Note: the PDK is modified. The flow below ran on ASAP7 with modified .lib files, in which the cells' delays, pin capacitances and power were randomly rescaled. The results are therefore not those of the original ASAP7. The other PDK files (.lef, .gds, wire RC) are unchanged.

===== config.mk =====
export PLATFORM = asap7
export DESIGN_NAME = cmd_proc
export DESIGN_NICKNAME = d
export VERILOG_FILES = /design/src/rtl/cmd_proc.sv
export SDC_FILE = /design/constraint.sdc
export NUM_CORES = 1
export LEC_CHECK = 0
export ABC_CLOCK_PERIOD_IN_PS = 340
export BUFFER_PORTS_ARGS = -buffer_cell BUFx2_ASAP7_75t_R
export CORE_UTILIZATION = 54
export CORNER = WC
export CTS_CLUSTER_DIAMETER = 25
export CTS_CLUSTER_SIZE = 8
export DETAILED_ROUTE_END_ITERATION = 7
export PLACE_DENSITY = 0.87
export SYNTH_ARGS = -nofsm -noshare
export SYNTH_HDL_FRONTEND = slang
export SYNTH_SLANG_ARGS = --single-unit
export TNS_END_PERCENT = 5
export WC_NLDM_LIB_FILES = /design/modified/asap7sc7p5t_AO_RVT_SS_nldm_211120.lib /design/modified/asap7sc7p5t_INVBUF_RVT_SS_nldm_220122.lib /design/modified/asap7sc7p5t_OA_RVT_SS_nldm_211120.lib /design/modified/asap7sc7p5t_SIMPLE_RVT_SS_nldm_211120.lib /design/modified/asap7sc7p5t_SEQ_RVT_SS_nldm_220123.lib

===== constraint.sdc =====
# times in ps, capacitances in fF
create_clock -name clk -period 340 [get_ports clk]
set_clock_uncertainty 15 [all_clocks]
set_input_delay 0 -clock clk [delete_from_list [all_inputs] [get_ports clk]]
set_output_delay 0 -clock clk [all_outputs]
set_load 0.5 [all_outputs]

===== src/rtl/cmd_proc.sv =====
// Command sequencer sitting in front of navigation. Decodes 16-bit link
// commands into start strobes, heading and stop qualifiers, waits for the
// matching completion pulse and answers with a one-byte ACK/NAK response.
// Every output comes straight from a flop.
module cmd_proc #(
  parameter logic [7:0] ACK = 8'hA5,
  parameter logic [7:0] NAK = 8'h5A
) (
  input  logic        clk,
  input  logic        rst,
  input  logic [15:0] cmd,
  input  logic        cmd_rdy,
  output logic        clr_cmd_rdy,
  output logic        strt_cal,
  input  logic        cal_done,
  output logic        strt_hdng,
  output logic        strt_mv,
  output logic        stp_lft,
  output logic        stp_rght,
  output logic [11:0] dsrd_hdng,
  input  logic        mv_cmplt,
  output logic        cmd_md,
  output logic        strt_solve,
  output logic        lft_aff,
  input  logic        sol_cmplt,
  output logic        send_resp,
  output logic [7:0]  resp
);

  typedef enum logic [2:0] {IDLE, CAL, HDNG, MOVE, SOLVE, RESP} state_t;

  state_t      state_q;
  // High during the first cycle of a wait state: the start action fires then
  // and completion inputs are not yet looked at.
  logic        first_q;
  // Operand bits captured when the command is consumed; the link may change
  // cmd as soon as clr_cmd_rdy has been seen.
  logic [11:0] fld_q;

  logic        clr_cmd_rdy_q, strt_cal_q, strt_hdng_q, strt_mv_q;
  logic        strt_solve_q, send_resp_q;
  logic        stp_lft_q, stp_rght_q, cmd_md_q, lft_aff_q;
  logic [11:0] dsrd_hdng_q;
  logic [7:0]  resp_q;

  // Bit 12 carries no meaning for any opcode.
  logic        unused_cmd_bit;
  assign unused_cmd_bit = cmd[12];

  // Sequencer FSM: decode, start action, completion wait and response.
  always_ff @(posedge clk) begin
    if (rst) begin
      state_q       <= IDLE;
      first_q       <= 1'b0;
      fld_q         <= 12'h000;
      clr_cmd_rdy_q <= 1'b0;
      strt_cal_q    <= 1'b0;
      strt_hdng_q   <= 1'b0;
      strt_mv_q     <= 1'b0;
      strt_solve_q  <= 1'b0;
      send_resp_q   <= 1'b0;
      stp_lft_q     <= 1'b0;
      stp_rght_q    <= 1'b0;
      cmd_md_q      <= 1'b1;
      lft_aff_q     <= 1'b0;
      dsrd_hdng_q   <= 12'h000;
      resp_q        <= 8'h00;
    end else begin
      // Strobes are single-cycle unless re-asserted below.
      clr_cmd_rdy_q <= 1'b0;
      strt_cal_q    <= 1'b0;
      strt_hdng_q   <= 1'b0;
      strt_mv_q     <= 1'b0;
      strt_solve_q  <= 1'b0;
      send_resp_q   <= 1'b0;
      first_q       <= 1'b0;

      case (state_q)
        IDLE: begin
          if (cmd_rdy) begin
            clr_cmd_rdy_q <= 1'b1;
            fld_q         <= cmd[11:0];
            first_q       <= 1'b1;
            case (cmd[15:13])
              3'b000:  state_q <= CAL;
              3'b001:  state_q <= HDNG;
              3'b010:  state_q <= MOVE;
              3'b011:  state_q <= SOLVE;
              default: begin
                state_q <= RESP;
                resp_q  <= NAK;
              end
            endcase
          end
        end

        CAL: begin
          if (first_q) begin
            strt_cal_q <= 1'b1;
          end else if (cal_done) begin
            state_q <= RESP;
            resp_q  <= ACK;
          end
        end

        HDNG: begin
          if (first_q) begin
            strt_hdng_q <= 1'b1;
            dsrd_hdng_q <= fld_q;
          end else if (mv_cmplt) begin
            state_q <= RESP;
            resp_q  <= ACK;
          end
        end

        MOVE: begin
          if (first_q) begin
            strt_mv_q  <= 1'b1;
            stp_lft_q  <= fld_q[1];
            stp_rght_q <= fld_q[0];
          end else if (mv_cmplt) begin
            stp_lft_q  <= 1'b0;
            stp_rght_q <= 1'b0;
            state_q    <= RESP;
            resp_q     <= ACK;
          end
        end

        SOLVE: begin
          if (first_q) begin
            strt_solve_q <= 1'b1;
            cmd_md_q     <= 1'b0;
            lft_aff_q    <= fld_q[0];
          end else if (sol_cmplt) begin
            cmd_md_q <= 1'b1;
            state_q  <= RESP;
            resp_q   <= ACK;
          end
        end

        RESP: begin
          send_resp_q <= 1'b1;
          state_q     <= IDLE;
        end

        default: state_q <= IDLE;
      endcase
    end
  end

  assign clr_cmd_rdy = clr_cmd_rdy_q;
  assign strt_cal    = strt_cal_q;
  assign strt_hdng   = strt_hdng_q;
  assign strt_mv     = strt_mv_q;
  assign strt_solve  = strt_solve_q;
  assign send_resp   = send_resp_q;
  assign stp_lft     = stp_lft_q;
  assign stp_rght    = stp_rght_q;
  assign cmd_md      = cmd_md_q;
  assign lft_aff     = lft_aff_q;
  assign dsrd_hdng   = dsrd_hdng_q;
  assign resp        = resp_q;

endmodule


===== asap7_excerpts/config.mk =====
# From asap7/config.mk (excerpt)
# The design's config.mk overrides what is set with ?=.
export DONT_USE_CELLS          = *x1p*_ASAP7* *xp*_ASAP7*
export DONT_USE_CELLS          += SDF* ICG*
export IO_PLACER_H             ?= M4
export IO_PLACER_V             ?= M5
export MIN_ROUTING_LAYER       ?= M2
export MIN_CLK_ROUTING_LAYER   ?= M4
export MAX_ROUTING_LAYER       ?= M7

===== asap7_excerpts/tech.lef =====
# From asap7/lef/asap7_tech_1x_201209.lef (excerpt)
LAYER M1
  TYPE ROUTING ;
  DIRECTION VERTICAL ;
  PITCH 0.036 ;
  WIDTH 0.018 ;
END M1
LAYER M2
  TYPE ROUTING ;
  DIRECTION HORIZONTAL ;
  WIDTH 0.018 ;
  PITCH 0.045 0.036 ;
END M2
LAYER M3
  TYPE ROUTING ;
  DIRECTION VERTICAL ;
  PITCH 0.036 ;
  WIDTH 0.018 ;
END M3
LAYER M4
  TYPE ROUTING ;
  DIRECTION HORIZONTAL ;
  PITCH 0.048 ;
  WIDTH 0.024 ;
END M4
LAYER M5
  TYPE ROUTING ;
  DIRECTION VERTICAL ;
  PITCH 0.048 ;
  WIDTH 0.024 ;
END M5
LAYER M6
  TYPE ROUTING ;
  DIRECTION HORIZONTAL ;
  PITCH 0.064 ;
  WIDTH 0.032 ;
END M6
LAYER M7
  TYPE ROUTING ;
  DIRECTION VERTICAL ;
  PITCH 0.064 ;
  WIDTH 0.032 ;
  TYPE ROUTING ;
  DIRECTION VERTICAL ;
END M7
# From asap7/lef/asap7sc7p5t_28_R_1x_220121a.lef (excerpt)
SITE asap7sc7p5t
  CLASS CORE ;
  SIZE 0.054 BY 0.270 ;
END asap7sc7p5t

===== asap7_excerpts/setRC.tcl =====
# From asap7/setRC.tcl (excerpt)
# kohm/um and fF/um, for estimates until the routed wires are extracted.
set_layer_rc -layer M2 -resistance 4.62311E-02 -capacitance 1.84542E-01
set_layer_rc -layer M3 -resistance 3.63251E-02 -capacitance 1.53955E-01
set_layer_rc -layer M4 -resistance 2.03083E-02 -capacitance 1.89434E-01
set_layer_rc -layer M5 -resistance 1.93005E-02 -capacitance 1.71593E-01
set_layer_rc -layer M6 -resistance 1.18619E-02 -capacitance 1.76146E-01
set_layer_rc -layer M7 -resistance 1.25311E-02 -capacitance 1.47030E-01
set_wire_rc -signal -resistance 3.23151E-02 -capacitance 1.73323E-01
set_wire_rc -clock -resistance 5.13971E-02 -capacitance 1.44549E-01

===== asap7_excerpts/modified/cells.lib =====
/* Modified .lib (not the original ASAP7 values) */
/* An excerpt, not the whole library; the values are the modified ones that the flow read. It holds,
   for a selection of cell families, the type with the most instances after synthesis of the first
   run. Some cells of the worst setup path after layout of the first run are included. Some of that
   path's arcs have their delay table, with only the index points near the path's slews and loads.
   Where several tables fit an arc's edges, the slowest sets its delay; tables that set no delay on
   this path are left out. Further tables are examples, with their first few index points only. All
   files have the units and conditions of the first. Everything else is left out. */
/* /design/modified/asap7sc7p5t_AO_RVT_SS_nldm_211120.lib (modified) */
library (asap7sc7p5t_AO_RVT_SS_nldm_211120) {
  delay_model : table_lookup;
  capacitive_load_unit (1,ff);
  leakage_power_unit : "1pW";
  time_unit : "1ps";
  voltage_unit : "1V";
  input_threshold_pct_fall : 50;
  input_threshold_pct_rise : 50;
  nom_voltage : 0.63;
  output_threshold_pct_fall : 50;
  output_threshold_pct_rise : 50;
  slew_lower_threshold_pct_fall : 10;
  slew_lower_threshold_pct_rise : 10;
  slew_upper_threshold_pct_fall : 90;
  slew_upper_threshold_pct_rise : 90;
  lu_table_template (delay_template_7x7_x1) {
    variable_1 : input_net_transition;
    variable_2 : total_output_net_capacitance;
  }
  cell (AO21x1_ASAP7_75t_R) {
    area : 0.08748;
    leakage_power () {
      value : 2265.71;
    }
    pin (Y) {
      direction : output;
      function : "(A1 * A2) + (B)";
      timing () {
        related_pin : "A1";
        timing_sense : positive_unate;
        timing_type : combinational;
        cell_rise (delay_template_7x7_x1) {
          index_1 ("5, 10, 20");
          index_2 ("0.72, 1.44, 2.88");
          values ( \
            "16.1901, 19.6352, 25.9825", \
            "17.0186, 20.4657, 26.8121", \
            "18.621, 22.0457, 28.3941" \
          );
        }
      }
    }
    pin (A1) {
      direction : input;
      capacitance : 0.519651;
      rise_capacitance : 0.519651;
      fall_capacitance : 0.512131;
    }
    pin (A2) {
      direction : input;
      capacitance : 0.533535;
      rise_capacitance : 0.533294;
      fall_capacitance : 0.533535;
    }
    pin (B) {
      direction : input;
      capacitance : 0.534432;
      rise_capacitance : 0.530594;
      fall_capacitance : 0.534432;
    }
  }
}
/* /design/modified/asap7sc7p5t_INVBUF_RVT_SS_nldm_220122.lib (modified) */
library (asap7sc7p5t_INVBUF_RVT_SS_nldm_211120) {
  lu_table_template (delay_template_7x7_x1) {
    variable_1 : input_net_transition;
    variable_2 : total_output_net_capacitance;
  }
  power_lut_template (power_template_7x7_x1) {
    variable_1 : input_transition_time;
    variable_2 : total_output_net_capacitance;
  }
  cell (BUFx2_ASAP7_75t_R) {
    area : 0.0729;
    leakage_power () {
      value : 2263.08;
    }
    pin (Y) {
      direction : output;
      function : "A";
      timing () {
        related_pin : "A";
        timing_sense : positive_unate;
        timing_type : combinational;
        cell_rise (delay_template_7x7_x1) {
          index_1 ("5, 10");
          index_2 ("1.44, 2.88");
          values ( \
            "13.668, 16.6347", \
            "14.7304, 17.7103" \
          );
        }
      }
      internal_power () {
        related_pin : "A";
        rise_power (power_template_7x7_x1) {
          index_1 ("5, 10");
          index_2 ("1.44, 2.88");
          values ( \
            "0.108178, 0.113105", \
            "0.106682, 0.111445" \
          );
        }
      }
    }
    pin (A) {
      direction : input;
      capacitance : 0.42546;
      rise_capacitance : 0.42546;
      fall_capacitance : 0.425355;
    }
  }
  cell (INVx1_ASAP7_75t_R) {
    area : 0.04374;
    leakage_power () {
      value : 650.585;
    }
    pin (Y) {
      direction : output;
      function : "!A";
    }
    pin (A) {
      direction : input;
      capacitance : 0.64243;
      rise_capacitance : 0.64243;
      fall_capacitance : 0.641704;
    }
  }
  cell (INVx2_ASAP7_75t_R) {
    area : 0.05832;
    pin (Y) {
      direction : output;
      function : "!A";
      timing () {
        related_pin : "A";
        timing_sense : negative_unate;
        timing_type : combinational;
        cell_rise (delay_template_7x7_x1) {
          index_1 ("40, 80, 160");
          index_2 ("1.44, 2.88, 5.76, 11.52");
          values ( \
            "12.4175, 16.9279, 23.5069, 35.426", \
            "16.4042, 22.653, 31.9171, 45.4585", \
            "21.4727, 29.9774, 42.8705, 61.9499" \
          );
        }
      }
    }
    pin (A) {
      direction : input;
      capacitance : 1.23139;
      rise_capacitance : 1.23139;
      fall_capacitance : 1.22949;
    }
  }
}
/* /design/modified/asap7sc7p5t_OA_RVT_SS_nldm_211120.lib (modified) */
library (asap7sc7p5t_OA_RVT_SS_nldm_211120) {
  lu_table_template (delay_template_7x7_x1) {
    variable_1 : input_net_transition;
    variable_2 : total_output_net_capacitance;
  }
  power_lut_template (power_template_7x7_x1) {
    variable_1 : input_transition_time;
    variable_2 : total_output_net_capacitance;
  }
  cell (OA211x2_ASAP7_75t_R) {
    area : 0.11664;
    leakage_power () {
      value : 3771.13;
    }
    pin (Y) {
      direction : output;
      function : "(A1 * B * C) + (A2 * B * C)";
      timing () {
        related_pin : "B";
        timing_sense : positive_unate;
        timing_type : combinational;
        when : "(A1 * !A2 * C)";
        cell_rise (delay_template_7x7_x1) {
          index_1 ("5, 10, 20, 40");
          index_2 ("1.44, 2.88");
          values ( \
            "29.5341, 34.4704", \
            "30.5968, 35.5539", \
            "32.6051, 37.5571", \
            "36.5445, 41.4813" \
          );
        }
      }
      internal_power () {
        related_pin : "C";
        when : "(!A1 * A2 * B)";
        rise_power (power_template_7x7_x1) {
          index_1 ("5, 10");
          index_2 ("1.44, 2.88");
          values ( \
            "0.135552, 0.139104", \
            "0.134914, 0.138477" \
          );
        }
      }
    }
    pin (A1) {
      direction : input;
      capacitance : 0.416317;
      rise_capacitance : 0.41405;
      fall_capacitance : 0.416317;
    }
    pin (A2) {
      direction : input;
      capacitance : 0.442891;
      rise_capacitance : 0.442891;
      fall_capacitance : 0.442477;
    }
    pin (B) {
      direction : input;
      capacitance : 0.335747;
      rise_capacitance : 0.335747;
      fall_capacitance : 0.33114;
    }
    pin (C) {
      direction : input;
      capacitance : 0.345144;
      rise_capacitance : 0.345144;
      fall_capacitance : 0.338807;
    }
  }
}
/* /design/modified/asap7sc7p5t_SIMPLE_RVT_SS_nldm_211120.lib (modified) */
library (asap7sc7p5t_SIMPLE_RVT_SS_nldm_211120) {
  lu_table_template (delay_template_7x7_x1) {
    variable_1 : input_net_transition;
    variable_2 : total_output_net_capacitance;
  }
  cell (AND3x1_ASAP7_75t_R) {
    area : 0.08748;
    leakage_power () {
      value : 2337.09;
    }
    pin (Y) {
      direction : output;
      function : "(A * B * C)";
    }
    pin (A) {
      direction : input;
      capacitance : 0.592561;
      rise_capacitance : 0.59081;
      fall_capacitance : 0.592561;
    }
    pin (B) {
      direction : input;
      capacitance : 0.552024;
      rise_capacitance : 0.552024;
      fall_capacitance : 0.542143;
    }
    pin (C) {
      direction : input;
      capacitance : 0.55117;
      rise_capacitance : 0.55117;
      fall_capacitance : 0.53938;
    }
  }
  cell (AND4x1_ASAP7_75t_R) {
    area : 0.10206;
    pin (Y) {
      direction : output;
      function : "(A * B * C * D)";
      timing () {
        related_pin : "C";
        timing_sense : positive_unate;
        timing_type : combinational;
        cell_rise (delay_template_7x7_x1) {
          index_1 ("20, 40, 80");
          index_2 ("2.88, 5.76, 11.52");
          values ( \
            "54.5637, 71.3924, 103.477", \
            "57.8585, 74.6801, 106.762", \
            "64.0492, 81.0171, 113.136" \
          );
        }
      }
    }
    pin (A) {
      direction : input;
      capacitance : 0.597306;
      rise_capacitance : 0.596595;
      fall_capacitance : 0.597306;
    }
    pin (B) {
      direction : input;
      capacitance : 0.551816;
      rise_capacitance : 0.551816;
      fall_capacitance : 0.542303;
    }
    pin (C) {
      direction : input;
      capacitance : 0.547894;
      rise_capacitance : 0.547894;
      fall_capacitance : 0.536725;
    }
    pin (D) {
      direction : input;
      capacitance : 0.568599;
      rise_capacitance : 0.568599;
      fall_capacitance : 0.555986;
    }
  }
  cell (NAND2x1_ASAP7_75t_R) {
    area : 0.08748;
    leakage_power () {
      value : 1142.29;
    }
    pin (Y) {
      direction : output;
      function : "(!A) + (!B)";
      timing () {
        related_pin : "A";
        timing_sense : negative_unate;
        timing_type : combinational;
        cell_rise (delay_template_7x7_x1) {
          index_1 ("5, 10, 20");
          index_2 ("0.72, 1.44");
          values ( \
            "8.7558, 11.5321", \
            "9.71755, 12.5177", \
            "11.7869, 14.5701" \
          );
        }
      }
    }
    pin (A) {
      direction : input;
      capacitance : 0.91565;
      rise_capacitance : 0.91565;
      fall_capacitance : 0.883496;
    }
    pin (B) {
      direction : input;
      capacitance : 0.9152;
      rise_capacitance : 0.915108;
      fall_capacitance : 0.9152;
    }
  }
  cell (NOR2x1_ASAP7_75t_R) {
    area : 0.08748;
    leakage_power () {
      value : 1474.26;
    }
    pin (Y) {
      direction : output;
      function : "(!A * !B)";
      timing () {
        related_pin : "A";
        timing_sense : negative_unate;
        timing_type : combinational;
        cell_rise (delay_template_7x7_x1) {
          index_1 ("5, 10, 20");
          index_2 ("0.72, 1.44, 2.88");
          values ( \
            "12.5502, 16.7353, 25.0142", \
            "14.0191, 18.2353, 26.5481", \
            "16.562, 20.8096, 29.173" \
          );
        }
      }
    }
    pin (A) {
      direction : input;
      capacitance : 1.03423;
      rise_capacitance : 1.0044;
      fall_capacitance : 1.03423;
    }
    pin (B) {
      direction : input;
      capacitance : 1.05122;
      rise_capacitance : 1.05122;
      fall_capacitance : 1.04932;
    }
  }
  cell (OR2x2_ASAP7_75t_R) {
    area : 0.08748;
    leakage_power () {
      value : 2924.78;
    }
    pin (Y) {
      direction : output;
      function : "(A) + (B)";
      timing () {
        related_pin : "B";
        timing_sense : positive_unate;
        timing_type : combinational;
        cell_rise (delay_template_7x7_x1) {
          index_1 ("40, 80, 160");
          index_2 ("1.44, 2.88");
          values ( \
            "34.4339, 39.2741", \
            "44.0162, 49.0631", \
            "57.4716, 62.7903" \
          );
        }
      }
    }
    pin (A) {
      direction : input;
      capacitance : 0.525068;
      rise_capacitance : 0.515754;
      fall_capacitance : 0.525068;
    }
    pin (B) {
      direction : input;
      capacitance : 0.540371;
      rise_capacitance : 0.540371;
      fall_capacitance : 0.539255;
    }
  }
  cell (XNOR2x2_ASAP7_75t_R) {
    area : 0.16038;
    leakage_power () {
      value : 3968.75;
    }
    pin (Y) {
      direction : output;
      function : "(A * B) + (!A * !B)";
      timing () {
        related_pin : "A";
        timing_sense : positive_unate;
        timing_type : combinational;
        when : "B";
        cell_rise (delay_template_7x7_x1) {
          index_1 ("5, 10");
          index_2 ("1.44, 2.88, 5.76");
          values ( \
            "18.0465, 21.377, 27.1315", \
            "18.7954, 22.1271, 27.8822" \
          );
        }
      }
    }
    pin (A) {
      direction : input;
      capacitance : 0.784906;
      rise_capacitance : 0.784198;
      fall_capacitance : 0.784906;
    }
    pin (B) {
      direction : input;
      capacitance : 0.747148;
      rise_capacitance : 0.747148;
      fall_capacitance : 0.673074;
    }
  }
}
/* /design/modified/asap7sc7p5t_SEQ_RVT_SS_nldm_220123.lib (modified) */
library (asap7sc7p5t_SEQ_RVT_SS_nldm_220123) {
  lu_table_template (delay_template_7x7) {
    variable_1 : input_net_transition;
    variable_2 : total_output_net_capacitance;
  }
  power_lut_template (passive_power_template_7x1) {
    variable_1 : input_transition_time;
  }
  cell (DFFHQNx1_ASAP7_75t_R) {
    area : 0.2916;
    leakage_power () {
      value : 5100.15;
    }
    pin (QN) {
      direction : output;
      function : "IQN";
      timing () {
        related_pin : "CLK";
        timing_sense : non_unate;
        timing_type : rising_edge;
        cell_fall (delay_template_7x7) {
          index_1 ("20, 40");
          index_2 ("2.88, 5.76");
          values ( \
            "83.3115, 99.8873", \
            "89.2542, 105.833" \
          );
        }
      }
    }
    pin (CLK) {
      direction : input;
      capacitance : 0.352844;
      rise_capacitance : 0.352788;
      fall_capacitance : 0.352844;
      internal_power () {
        when : "(!D * !QN)";
        fall_power (passive_power_template_7x1) {
          index_1 ("5, 10");
          values ( \
            "0.311398, 0.309947" \
          );
        }
      }
    }
    pin (D) {
      direction : input;
      capacitance : 0.414534;
      rise_capacitance : 0.414534;
      fall_capacitance : 0.409739;
    }
    ff (IQN,IQNN) {
      clocked_on : "CLK";
      next_state : "!D";
    }
  }
}

The following results are with the modified .lib, not the original.
# Word level (Yosys, flattened, before mapping)
# Cells that the tools add are included.
word_totals:
  latchBits: 0
  ff_bits: 45
  rom_bits: 0
  mem_count: 0
  inputBits: 22
  ramBits: 0
op_classes:
  div_mod_pow: 0
  multipliers: 0
  n_shift: 0
  bitwise: 5
  n_lt_le_gt_ge: 0
  muxes: 26
  n_eq_ne: 16
  n_addsub: 0
  n_reduce_logical: 19
op_table:
  columns: ["op", "n"]
  rows:
  - ["two-way mux 8 bit", 8]
  - ["one-hot mux 8 bit (4 select lines)", 1]
  - ["one-hot mux 3 bit (4 select lines)", 2]
  - ["two-way mux 3 bit", 7]
  - ["!= test 2 bit, second input constant", 7]
  - ["equality test 3 x 2 -> 1 bit, second input constant", 4]
  - ["OR reduction 2 bit", 6]
  - ["AND reduction 2 bit", 5]
  - ["AND reduction 9 bit", 1]
  - ["two-way mux 1 bit", 8]
  - ["AND reduction 7 bit", 1]
  - ["equality test 3 x 1 -> 1 bit, second input constant", 2]
  - ["equality test 3 bit, second input constant", 2]
  - ["logical NOT 3 bit", 2]
  - ["inverter 1 bit", 5]
  - ["nonzero test 2 bit", 2]
  - ["nonzero test 4 bit", 1]
  - ["OR reduction 4 bit", 1]
  - ["!= test 2 x 1 -> 1 bit, second input constant", 1]

# Longest topological paths before layout
# Gate-level depths: netlist of the first run.
logic_depth:
  ltp_word: 5
  ltp_mapped: 7
  ltp_nobuf: 5

# Worst setup path before layout of the first run
# No wires, ideal clock.
synth_path:
  kind: "register to register"
  from: "reg state_q[1]"
  to: "reg state_q[1]"
  stages_incl_launch_ff: 7
  t_arrival_ps: 279.1
  setup_time_ps: 23.7
  slack_ps: 22.2
  cell_sequence: "DFFHQNx1 BUFx12f AND2x4 OA211x2 AOI211x1 AND4x1 OA21x2"
synth_between:
  elab_chain_cells: 4
  elab_cells_between_ends: 15
  cone_classes: "eq/ne: 11; mux: 1; reduce/logical: 3"
synth_rtl:
  columns: ["element", "line_no", "text"]
  rows:
  - ["start, declared", "32", "state_t state_q;"]
  - ["start signal, assigned", "53", "state_q <= IDLE;"]
  - ["start signal, assigned", "85", "3'b000: state_q <= CAL;"]
  - ["start signal, assigned", "86", "3'b001: state_q <= HDNG;"]
  - ["equality test 3 x 2 -> 1 bit", "78", "case (state_q)"]
  - ["OR reduction 2 bit (no source line)", null, null]
  - ["!= test 2 bit (no source line) or != test 2 x 1 -> 1 bit (tied branches)", null, null]
  - ["AND reduction 7 bit (no source line)", null, null]
# Parallel ways exist; a longest one is shown, timed or not.
# A chain may end at the register's enable or synchronous reset.

# Cells and area after synthesis of the first run, for the excerpt's cell types
synth_cells_by_type:
  columns: ["cell", "n", "total_area_um2"]
  rows:
  - ["INVx1", 43, 1.881]
  - ["BUFx2", 40, 2.916]
  - ["DFFHQNx1", 39, 11.372]
  - ["OA211x2", 28, 3.266]
  - ["AO21x1", 16, 1.400]
  - ["NAND2x1", 15, 1.312]
  - ["AND3x1", 6, 0.525]
  - ["NOR2x1", 5, 0.437]
  - ["OR2x2", 3, 0.262]
  - ["AND4x1", 2, 0.204]
  - ["XNOR2x2", 1, 0.160]
  - ["INVx2", 1, 0.058]
  - ["other types (15)", 27, 3.630]
  - ["total", 226, 27.425]

# Worst setup path after layout of the first run, arc by arc
# Loads are pin plus wire capacitance. Wire resistance can move a delay away from a plain table lookup.
layout_launch:
  kind: "register to register"
  launch_clk_at_ps: 39.9
layout_path_arcs:
  columns: ["cell", "arc", "edges", "input_wire_delay_ps", "input_transition_ps", "load_fF", "arc_delay_ps", "out_arrival_ps"]
  rows:
  - ["DFFHQNx1", "CLK to QN", "rise to fall", 0.0, 28.7, 3.28, 88.1, 128.0]
  - ["INVx2", "A to Y", "fall to rise", 0.2, 51.8, 3.50, 20.1, 148.3]
  - ["AND4x1", "C to Y", "rise to rise", 0.2, 24.8, 6.35, 74.9, 223.5]
  - ["OR2x2", "B to Y", "rise to rise", 0.8, 89.0, 0.46, 42.1, 266.4]
  - ["OA211x2", "B to Y", "rise to rise", 0.0, 12.6, 0.49, 27.8, 294.2]
layout_capture:
  t_arrival_ps: 294.3
  t_required_ps: 350.2
  slack_ps: 55.9

The following results are with the modified .lib, not the original.
==> impl_metrics.yaml, run 1 <==
grt:
  track_usage: 0.0701
  grt_remaining_overflow: 0
  grt_max_degree: 31
  grt_pass1_wl_um: 764
  grt_pass1_vias: 1806
timing:
  fin_crit_sh: 0.836
  post-route-min-period_ps: 284
  slew_violations: 0
  worst-slew-pin-transition_ps: 163
  maxSlewHeadroom: 0.490
  finalSetupTns_ps: 0
  hold_viol_final: 0
  fmax_mhz: 3520
  grt_setup_unrepaired: "false"
  finalSetupViolCount: 0
power:
  power.share.switching: 0.390
  p_comb_frac: 0.498
  p_per_area_nw_per_um2: 9060
  ir_drop_mv: 2.81
  seqPwrFrac: 0.362
  p_leak_nw: 597
  p_total_mw: 0.303
  power_frac_clock: 0.141
  p_int_mw: 0.185
  p_sw_mw: 0.118
drt:
  wire_per_inst_um: 1.36
  wl_m3_um: 241
  drtIter0Drc: 52
  vias: 1966
  wirelength_um: 473
  drc: 0
  drtPass1Iterations: 3
  antenna_left: 0
  m2_length_um: 174
  vias_per_cell: 5.67
  dr_wl_m4_um: 28
logic_synthesis:
  synth_top_area_frac: 0.415
  async_flop_share: 0
  synth_area_um2: 27.4
  synth_cell_types: 27
  synth_ff_type: "DFFHQNx1"
  synth_area_leader_cell: "DFFHQNx1"
  yosys-top-cells-area: "DFFHQNx1, OA211x2, BUFx2"
  postSynthNetCount: 248
  synth.avg_cell_area_um2: 0.121
  syn_inst: 226
  synth_seq_cells: 39
  yosysMostFrequentCell: "INVx1"
  seq_area_frac_synth: 0.415
  synth_common_cells: "INVx1, BUFx2, DFFHQNx1, OA211x2, AO21x1"
  yosysWarnings: 1
floorplanning:
  dieArea_um2: 83.3
  die_x_um: 9.13
  core.rowCount: 26
  die_h_um: 9.13
  num_io_pins: 52
  start_util: 0.552
  core-area_um2: 49.7
cts:
  cts-hold-fix-buffers: 42
  clk_latency_ps: 41
  cts_buffers: 5
  clkTransAtPathRegs_ps: 29
  cts_tree: "done"
  clockBufferDepth: 2
  cts-resized-gates: 0
  cts.htree.levels: 2
  root_buffer: "BUFx2"
  post-cts-setup-buffers: 0
  cts_sinks: 39
worst_setup_path:
  crit_path_start_kind: "flip-flop"
  endpoint_kind: "flip-flop"
  cpLargestDelayFamily: "simple AND/OR/NAND/NOR gates"
  cp_num_buf_inv: 1
  crit_chain: "INVx2 -> AND4x1 -> OR2x2 -> OA211x2"
  slowest_delay_ps: 88
  cp_max_fo: 8
  critPathArrivalTime_ps: 294
  crit_required_ps: 350
  crit_slowest_cell: "DFFHQNx1"
  crit_type: "reg2reg"
cells_and_area:
  diodes: 0
  nNetsFinal: 316
  fin_util: 0.674
  drive_gt1_frac: 0.529
  area_growth_pct: 22.1
  fin_area_um2: 33.5
run_status:
  status: "complete, no violations"
placed_design:
  dp_hpwl_um: 324
  dpl-instance-area_um2: 29.3
  io_buffer_count: 50
  place_congestion: 0.486
run:
  drv_cap: 0
worst_hold_path:
  min-delay-path-class: "in2reg"
## tightest hold or removal path, delay by kind of cell
kind | cells | cell delay, ps
buffers and inverters | 3 | 40
AO/OA/AOI/OAI | 1 | 34
## path summary, 6_finish.rpt
kind	from	end	slack (ps)	cells past startpoint
setup / recovery	clr_cmd_rdy	dsrd_hdng[10]	56	4
hold / removal	cmd[0]	fld_q[0]	4	4
setup reg to reg	clr_cmd_rdy	dsrd_hdng[10]	56	4
hold reg to reg	stp_lft	stp_lft	50	1
## power groups by stage
stage	registers (mW)	logic, mW	clock network, mW
after floorplan	0.112	0.139	0
after global placement	0.112	0.136	0
after detailed placement	0.113	0.138	0
after CTS	0.110	0.149	0.0432
after global routing	0.111	0.160	0.0465
final	0.110	0.151	0.0427
## kinds of logic after synthesis
group / after synthesis / share of synthesized area
and+or+nand+nor: 38 / 0.125
AOI/OAI and AO/OA: 57 / 0.233
buffers and inverters: 90 / 0.215
DFF: 39 / 0.415
xor gates and xnor gates: 2 / 0.0117
## placed cells by master, fill, tap and decap left out, types with 5 or more instances in the layout
cell type,instances
AND3x1,6
AO21x1,16
BUFx2,105
BUFx3,6
DFFHQNx1,39
INVx1,43
NAND2x1,15
NOR2x1,5
OA211x2,28
## metal layers
| metal | GRT usage | up-vias | part of all wire |
|---|---|---|---|
| M4 | 0.0216 | 38 | 0.059 |
| M2 | 0.142 | 996 | 0.37 |
| M6 | 0 | 0 | 0 |
| M1 | - | 830 | - |
| M7 | 0 | - | 0 |
| M5 | 0.0355 | 0 | 0.059 |
| M3 | 0.143 | 102 | 0.51 |
## cell type report
class	instances	area [um^2]
clock buffer	5	0.365
timing repair buffer	107	7.96
fill	276	16.2
tap	52	1.52
clock inverter	3	0.190
sequential	39	11.4
inverter	44	1.94
multi-input combinational	97	10.1
## registers in the layout, summed over array words and instances, names as in the netlist, 2 cells and up
register	flops
dsrd_hdng	12
fld_q	12
resp	2
state_q	3
## per-stage QoR
| step | cells | setup slack, ps | hold WS, ps |
|---|---|---|---|
| floorplan | 226 | 22.2 | -12.0 |
| global placement | 289 | 56.5 | 5.91 |
| detailed placement | 289 | 55.2 | 5.79 |
| CTS | 339 | 54.9 | 0.0323 |
| global route | 347 | 47.8 | 0.558 |
| finish | 347 | 55.9 | 3.54 |
Note: power is estimated with default switching activity, not from simulation.
==> run 2, diff against run 1 <==
- ABC_CLOCK_PERIOD_IN_PS: 340 -> 290
- clock period: 340 -> 290 ps (I/O delays scaled with it)
The following results are with the modified .lib, not the original.
==> impl_metrics.yaml, run 2 (same netlist as run 1, synthesis figures left out) <==
worst_setup_path:
  cpLargestDelayFamily: "flip-flops"
  crit_type: "reg2reg"
  slowest_delay_ps: 76
  crit_path_start_kind: "flip-flop"
  reg2reg_from: "state_q[2]"
  crit_top_cell: "BUFx3"
  startpoint: "state_q[2]"
  crit_slowest_cell: "DFFHQNx1"
  critPathArrivalTime_ps: 283
  crit_chain: "BUFx3 -> AND3x1 -> BUFx3 -> NAND2x1 -> OA211x2 -> BUFx2"
  endpoint_kind: "flip-flop"
  cp_max_fo: 14
  cp_num_buf_inv: 3
  crit_required_ps: 302
drt:
  drtIter0Drc: 36
  drc: 0
  vias: 1976
  antenna_left: 0
  wire_per_inst_um: 1.34
  drtPass1Iterations: 4
  vias_per_cell: 5.74
  wirelength_um: 462
cells_and_area:
  nNetsFinal: 313
  fin_util: 0.669
  drive_gt1_frac: 0.524
  final_cell_mix: "BUFx2, INVx1, DFFHQNx1"
  area_growth_pct: 21.2
  final_common_cell: "BUFx2"
  diodes: 0
  final_cell_count_no_fill: 344
  fin_area_um2: 33.2
worst_hold_path:
  holdCritStartpoint: "cmd_rdy"
  min-delay-path-class: "in2reg"
floorplanning:
  core-area_um2: 49.7
  start_util: 0.552
  die_x_um: 9.13
  die_h_um: 9.13
  num_io_pins: 52
  dieArea_um2: 83.3
  core.rowCount: 26
placed_design:
  io_buffer_count: 50
  dp_hpwl_um: 324
  dpl.cell_count: 290
  dpl-instance-area_um2: 29.3
  place_congestion: 0.479
cts:
  clk_latency_ps: 40
  cts_tree: "done"
  clkTransAtPathRegs_ps: 24
  cts_buffers: 5
  cts.htree.levels: 2
  root_buffer: "BUFx2"
  cts-resized-gates: 0
  clockBufferDepth: 2
  cts_sinks: 39
power:
  p_int_mw: 0.220
  seqPwrFrac: 0.364
  p_total_mw: 0.356
  p_comb_frac: 0.500
  power_frac_clock: 0.136
  ir_drop_mv: 3.45
  p_leak_nw: 588
  power.share.switching: 0.381
  p_per_area_nw_per_um2: 10700
  p_sw_mw: 0.136
timing:
  hold_ws_ps: 2.02
  maxSlewHeadroom: 0.512
  slew_violations: 0
  fmax_mhz: 3680
  worst-slew-pin-transition_ps: 156
  finalSetupViolCount: 0
  hold_viol_final: 0
  grt_setup_unrepaired: "false"
  fin_crit_sh: 0.936
  post-route-min-period_ps: 272
run:
  drv_cap: 0
grt:
  track_usage: 0.0694
  grt_pass1_vias: 1859
  grt_pass1_wl_um: 759
  grt_max_degree: 31
  grt_remaining_overflow: 0
run_status:
  status: "complete, no violations"
==> run 2: cell types whose count changed in the layout (fill, tap and decap cells not counted) <==
cell	change
BUFx2	-4
BUFx3	+3
BUFx6f	-1
INVx3	-1
==> run 2: worst min-delay path, delay by kind of cell <==
| kind | cells | cell delay (ps) |
|---|---|---|
| and+or+nand+nor | 1 | 17 |
| buffers and inverters | 3 | 57 |
==> run 2: cell type report <==
| class | instances | area, um^2 |
|---|---|---|
| fillers | 246 | 16.4 |
| flip-flops and latches | 39 | 11.4 |
| multi-input cells | 97 | 10.1 |
| repair buffers | 104 | 7.71 |
| inverters | 44 | 1.94 |
| well taps | 52 | 1.52 |
| clock buffers | 6 | 0.437 |
| clock inverters | 2 | 0.117 |
==> run 2: routing by layer <==
| metal | routed length [um] | GRT usage | vias up |
|---|---|---|---|
| M4 | 39 | 0.0254 | 35 |
| M2 | 169 | 0.141 | 994 |
| M5 | 34 | 0.0385 | 0 |
| M7 | 0 | 0 | - |
| M1 | - | - | 824 |
| M3 | 219 | 0.135 | 123 |
| M6 | 0 | 0 | 0 |
==> run 2: power groups by stage <==
stage | logic, mW | registers, mW | clock network, mW
after CTS | 0.175 | 0.130 | 0.0491
after floorplan | 0.163 | 0.131 | 0
final | 0.178 | 0.129 | 0.0485
after global placement | 0.162 | 0.133 | 0
after global routing | 0.188 | 0.130 | 0.0529
after detailed placement | 0.164 | 0.134 | 0
==> run 2: final timing paths <==
kind                       to  slack (ps)  cells after the start
setup / recovery     fld_q[7]          18                      6
setup reg to reg     fld_q[7]          18                      6
hold / removal    clr_cmd_rdy           2                      4
hold reg to reg      stp_rght          51                      1
==> run 2: repair_timing <==
item | 4_1_cts | 5_1_grt
endpoints found under the hold margin | 24 | 5
hold buffers | 40 | 5
setup buffers | 0 | 1
setup endpoints to repair | 0 | 2
==> run 2: stage by stage <==
step	worst slack (ps)	TNS, ps
2_1_floorplan	-24.9	-41.2
5_1_grt	7.82	0
3_3_place_gp	5.54	0
4_1_cts	7.13	0
3_5_place_dp	3.06	0
6_report	18.5	0
==> run 3, diff against run 2 <==
- ABC_CLOCK_PERIOD_IN_PS: 290 -> 331
- CORE_UTILIZATION: 54 -> 58
- PLACE_DENSITY: 0.87 -> 0.92
- clock period: 290 -> 331 ps (I/O delays scaled with it)
The following results are with the modified .lib, not the original.
==> impl_metrics.yaml, run 3 (same netlist as run 1, synthesis figures left out) <==
floorplanning:
  core-area_um2: 45.9
  start_util: 0.597
  num_io_pins: 52
  die_h_um: 8.88
  core.rowCount: 25
  die_x_um: 8.88
  dieArea_um2: 78.8
grt:
  track_usage: 0.0770
  grt_pass1_vias: 1894
  grt_pass1_wl_um: 771
  grt_max_degree: 31
  grt_remaining_overflow: 0
timing:
  grt_setup_unrepaired: "false"
  worst-slew-pin-transition_ps: 163
  hold_viol_final: 0
  fmax_mhz: 3300
  post-route-min-period_ps: 303
  finalSetupTns_ps: 0
  hold_ws_ps: 2.70
  finalSetupViolCount: 0
  maxSlewHeadroom: 0.492
  worst_slack_ps: 28.4
  fin_crit_sh: 0.914
  slew_violations: 0
drt:
  drtIter0Drc: 24
  wirelength_um: 473
  antenna_left: 0
  dr_wl_m4_um: 42
  wire_per_inst_um: 1.38
  wl_m3_um: 241
  drc: 0
  m2_length_um: 155
  top_layer_used: "M5"
  vias: 1992
  drtPass1Iterations: 3
  vias_per_cell: 5.79
power:
  power.share.switching: 0.356
  ir_drop_mv: 2.77
  p_per_area_nw_per_um2: 10000
  p_sw_mw: 0.121
  p_total_mw: 0.340
  p_leak_nw: 615
  p_int_mw: 0.218
  power_frac_clock: 0.198
  seqPwrFrac: 0.341
  p_comb_frac: 0.461
cells_and_area:
  final_cell_mix: "BUFx2, INVx1, DFFHQNx1"
  final_common_cell: "BUFx2"
  drive_gt1_frac: 0.527
  seq_area_um2: 11.4
  nFillCells: 199
  fin_util: 0.738
  multiInputGateArea_um2: 10.1
  area_growth_pct: 23.6
  nNetsFinal: 315
  diodes: 0
cts:
  cts-hold-fix-buffers: 47
  root_buffer: "BUFx2"
  cts_buffers: 5
  clockBufferDepth: 2
  cts.htree.levels: 2
  cts-resized-gates: 0
  cts_sinks: 39
  clk_latency_ps: 40
  clkTransAtPathRegs_ps: 26
  cts_tree: "done"
  post-cts-setup-buffers: 0
placed_design:
  place_congestion: 0.484
  dp_hpwl_um: 318
  place_ws_ps: 40.0
  io_buffer_count: 50
run_status:
  status: "complete, no violations"
worst_setup_path:
  endpoint_kind: "flip-flop"
  crit_type: "reg2reg"
  crit_required_ps: 353
  reg2reg_depth: 6
  crit_path_start_kind: "flip-flop"
  critPathArrivalTime_ps: 325
  cp_max_fo: 12
worst_hold_path:
  min-delay-path-class: "in2reg"
  hold_depth: 4
run:
  drv_cap: 0
## run 3: critical path, stage by stage (launching register included)
cell and delay (ps):
DFFHQNx1 92, BUFx3 25, AND3x1 54, BUFx3 27
NAND2x1 24, OA211x2 44, BUFx2 16
## run 3: final timing paths
path | start | slack [ps] | to
worst max-delay path | state_q[0] | 28 | fld_q[10]
worst min-delay path | cmd[0] | 3 | fld_q[0]
worst max register to register | state_q[0] | 28 | fld_q[10]
worst min register to register | stp_lft | 50 | stp_lft
## run 3: final cells by class
type / count / area share
multi-input cells: 97 / 0.299
repair buffers: 106 / 0.233
well taps: 50 / 0.0430
flip-flops and latches: 39 / 0.336
clock inverters: 1 / 0.00172
inverters: 44 / 0.0572
clock buffers: 7 / 0.0297
## run 3: power groups by stage
stage / sequential, mW / clock (mW) / combinational (mW)
floorplan: 0.115 / 0 / 0.143
global placement: 0.118 / 0 / 0.139
detailed placement: 0.118 / 0 / 0.140
CTS: 0.116 / 0.0685 / 0.155
global route: 0.117 / 0.0712 / 0.164
finish: 0.116 / 0.0673 / 0.157
## run 3: metrics by stage
| step | cells | cell area [um^2] |
|---|---|---|
| 2_1_floorplan | 226 | 27.4 |
| 3_3_place_gp | 288 | 29.3 |
| 3_5_place_dp | 288 | 29.3 |
| 4_1_cts | 343 | 33.8 |
| 5_1_grt | 344 | 33.9 |
| 6_report | 344 | 33.9 |
## run 3: layer usage
layer / vias up / global-route usage
M6: 0 / 0
M7: - / 0
M3: 126 / 0.158
M1: 828 / -
M4: 40 / 0.0238
M2: 998 / 0.148
M5: 0 / 0.0460
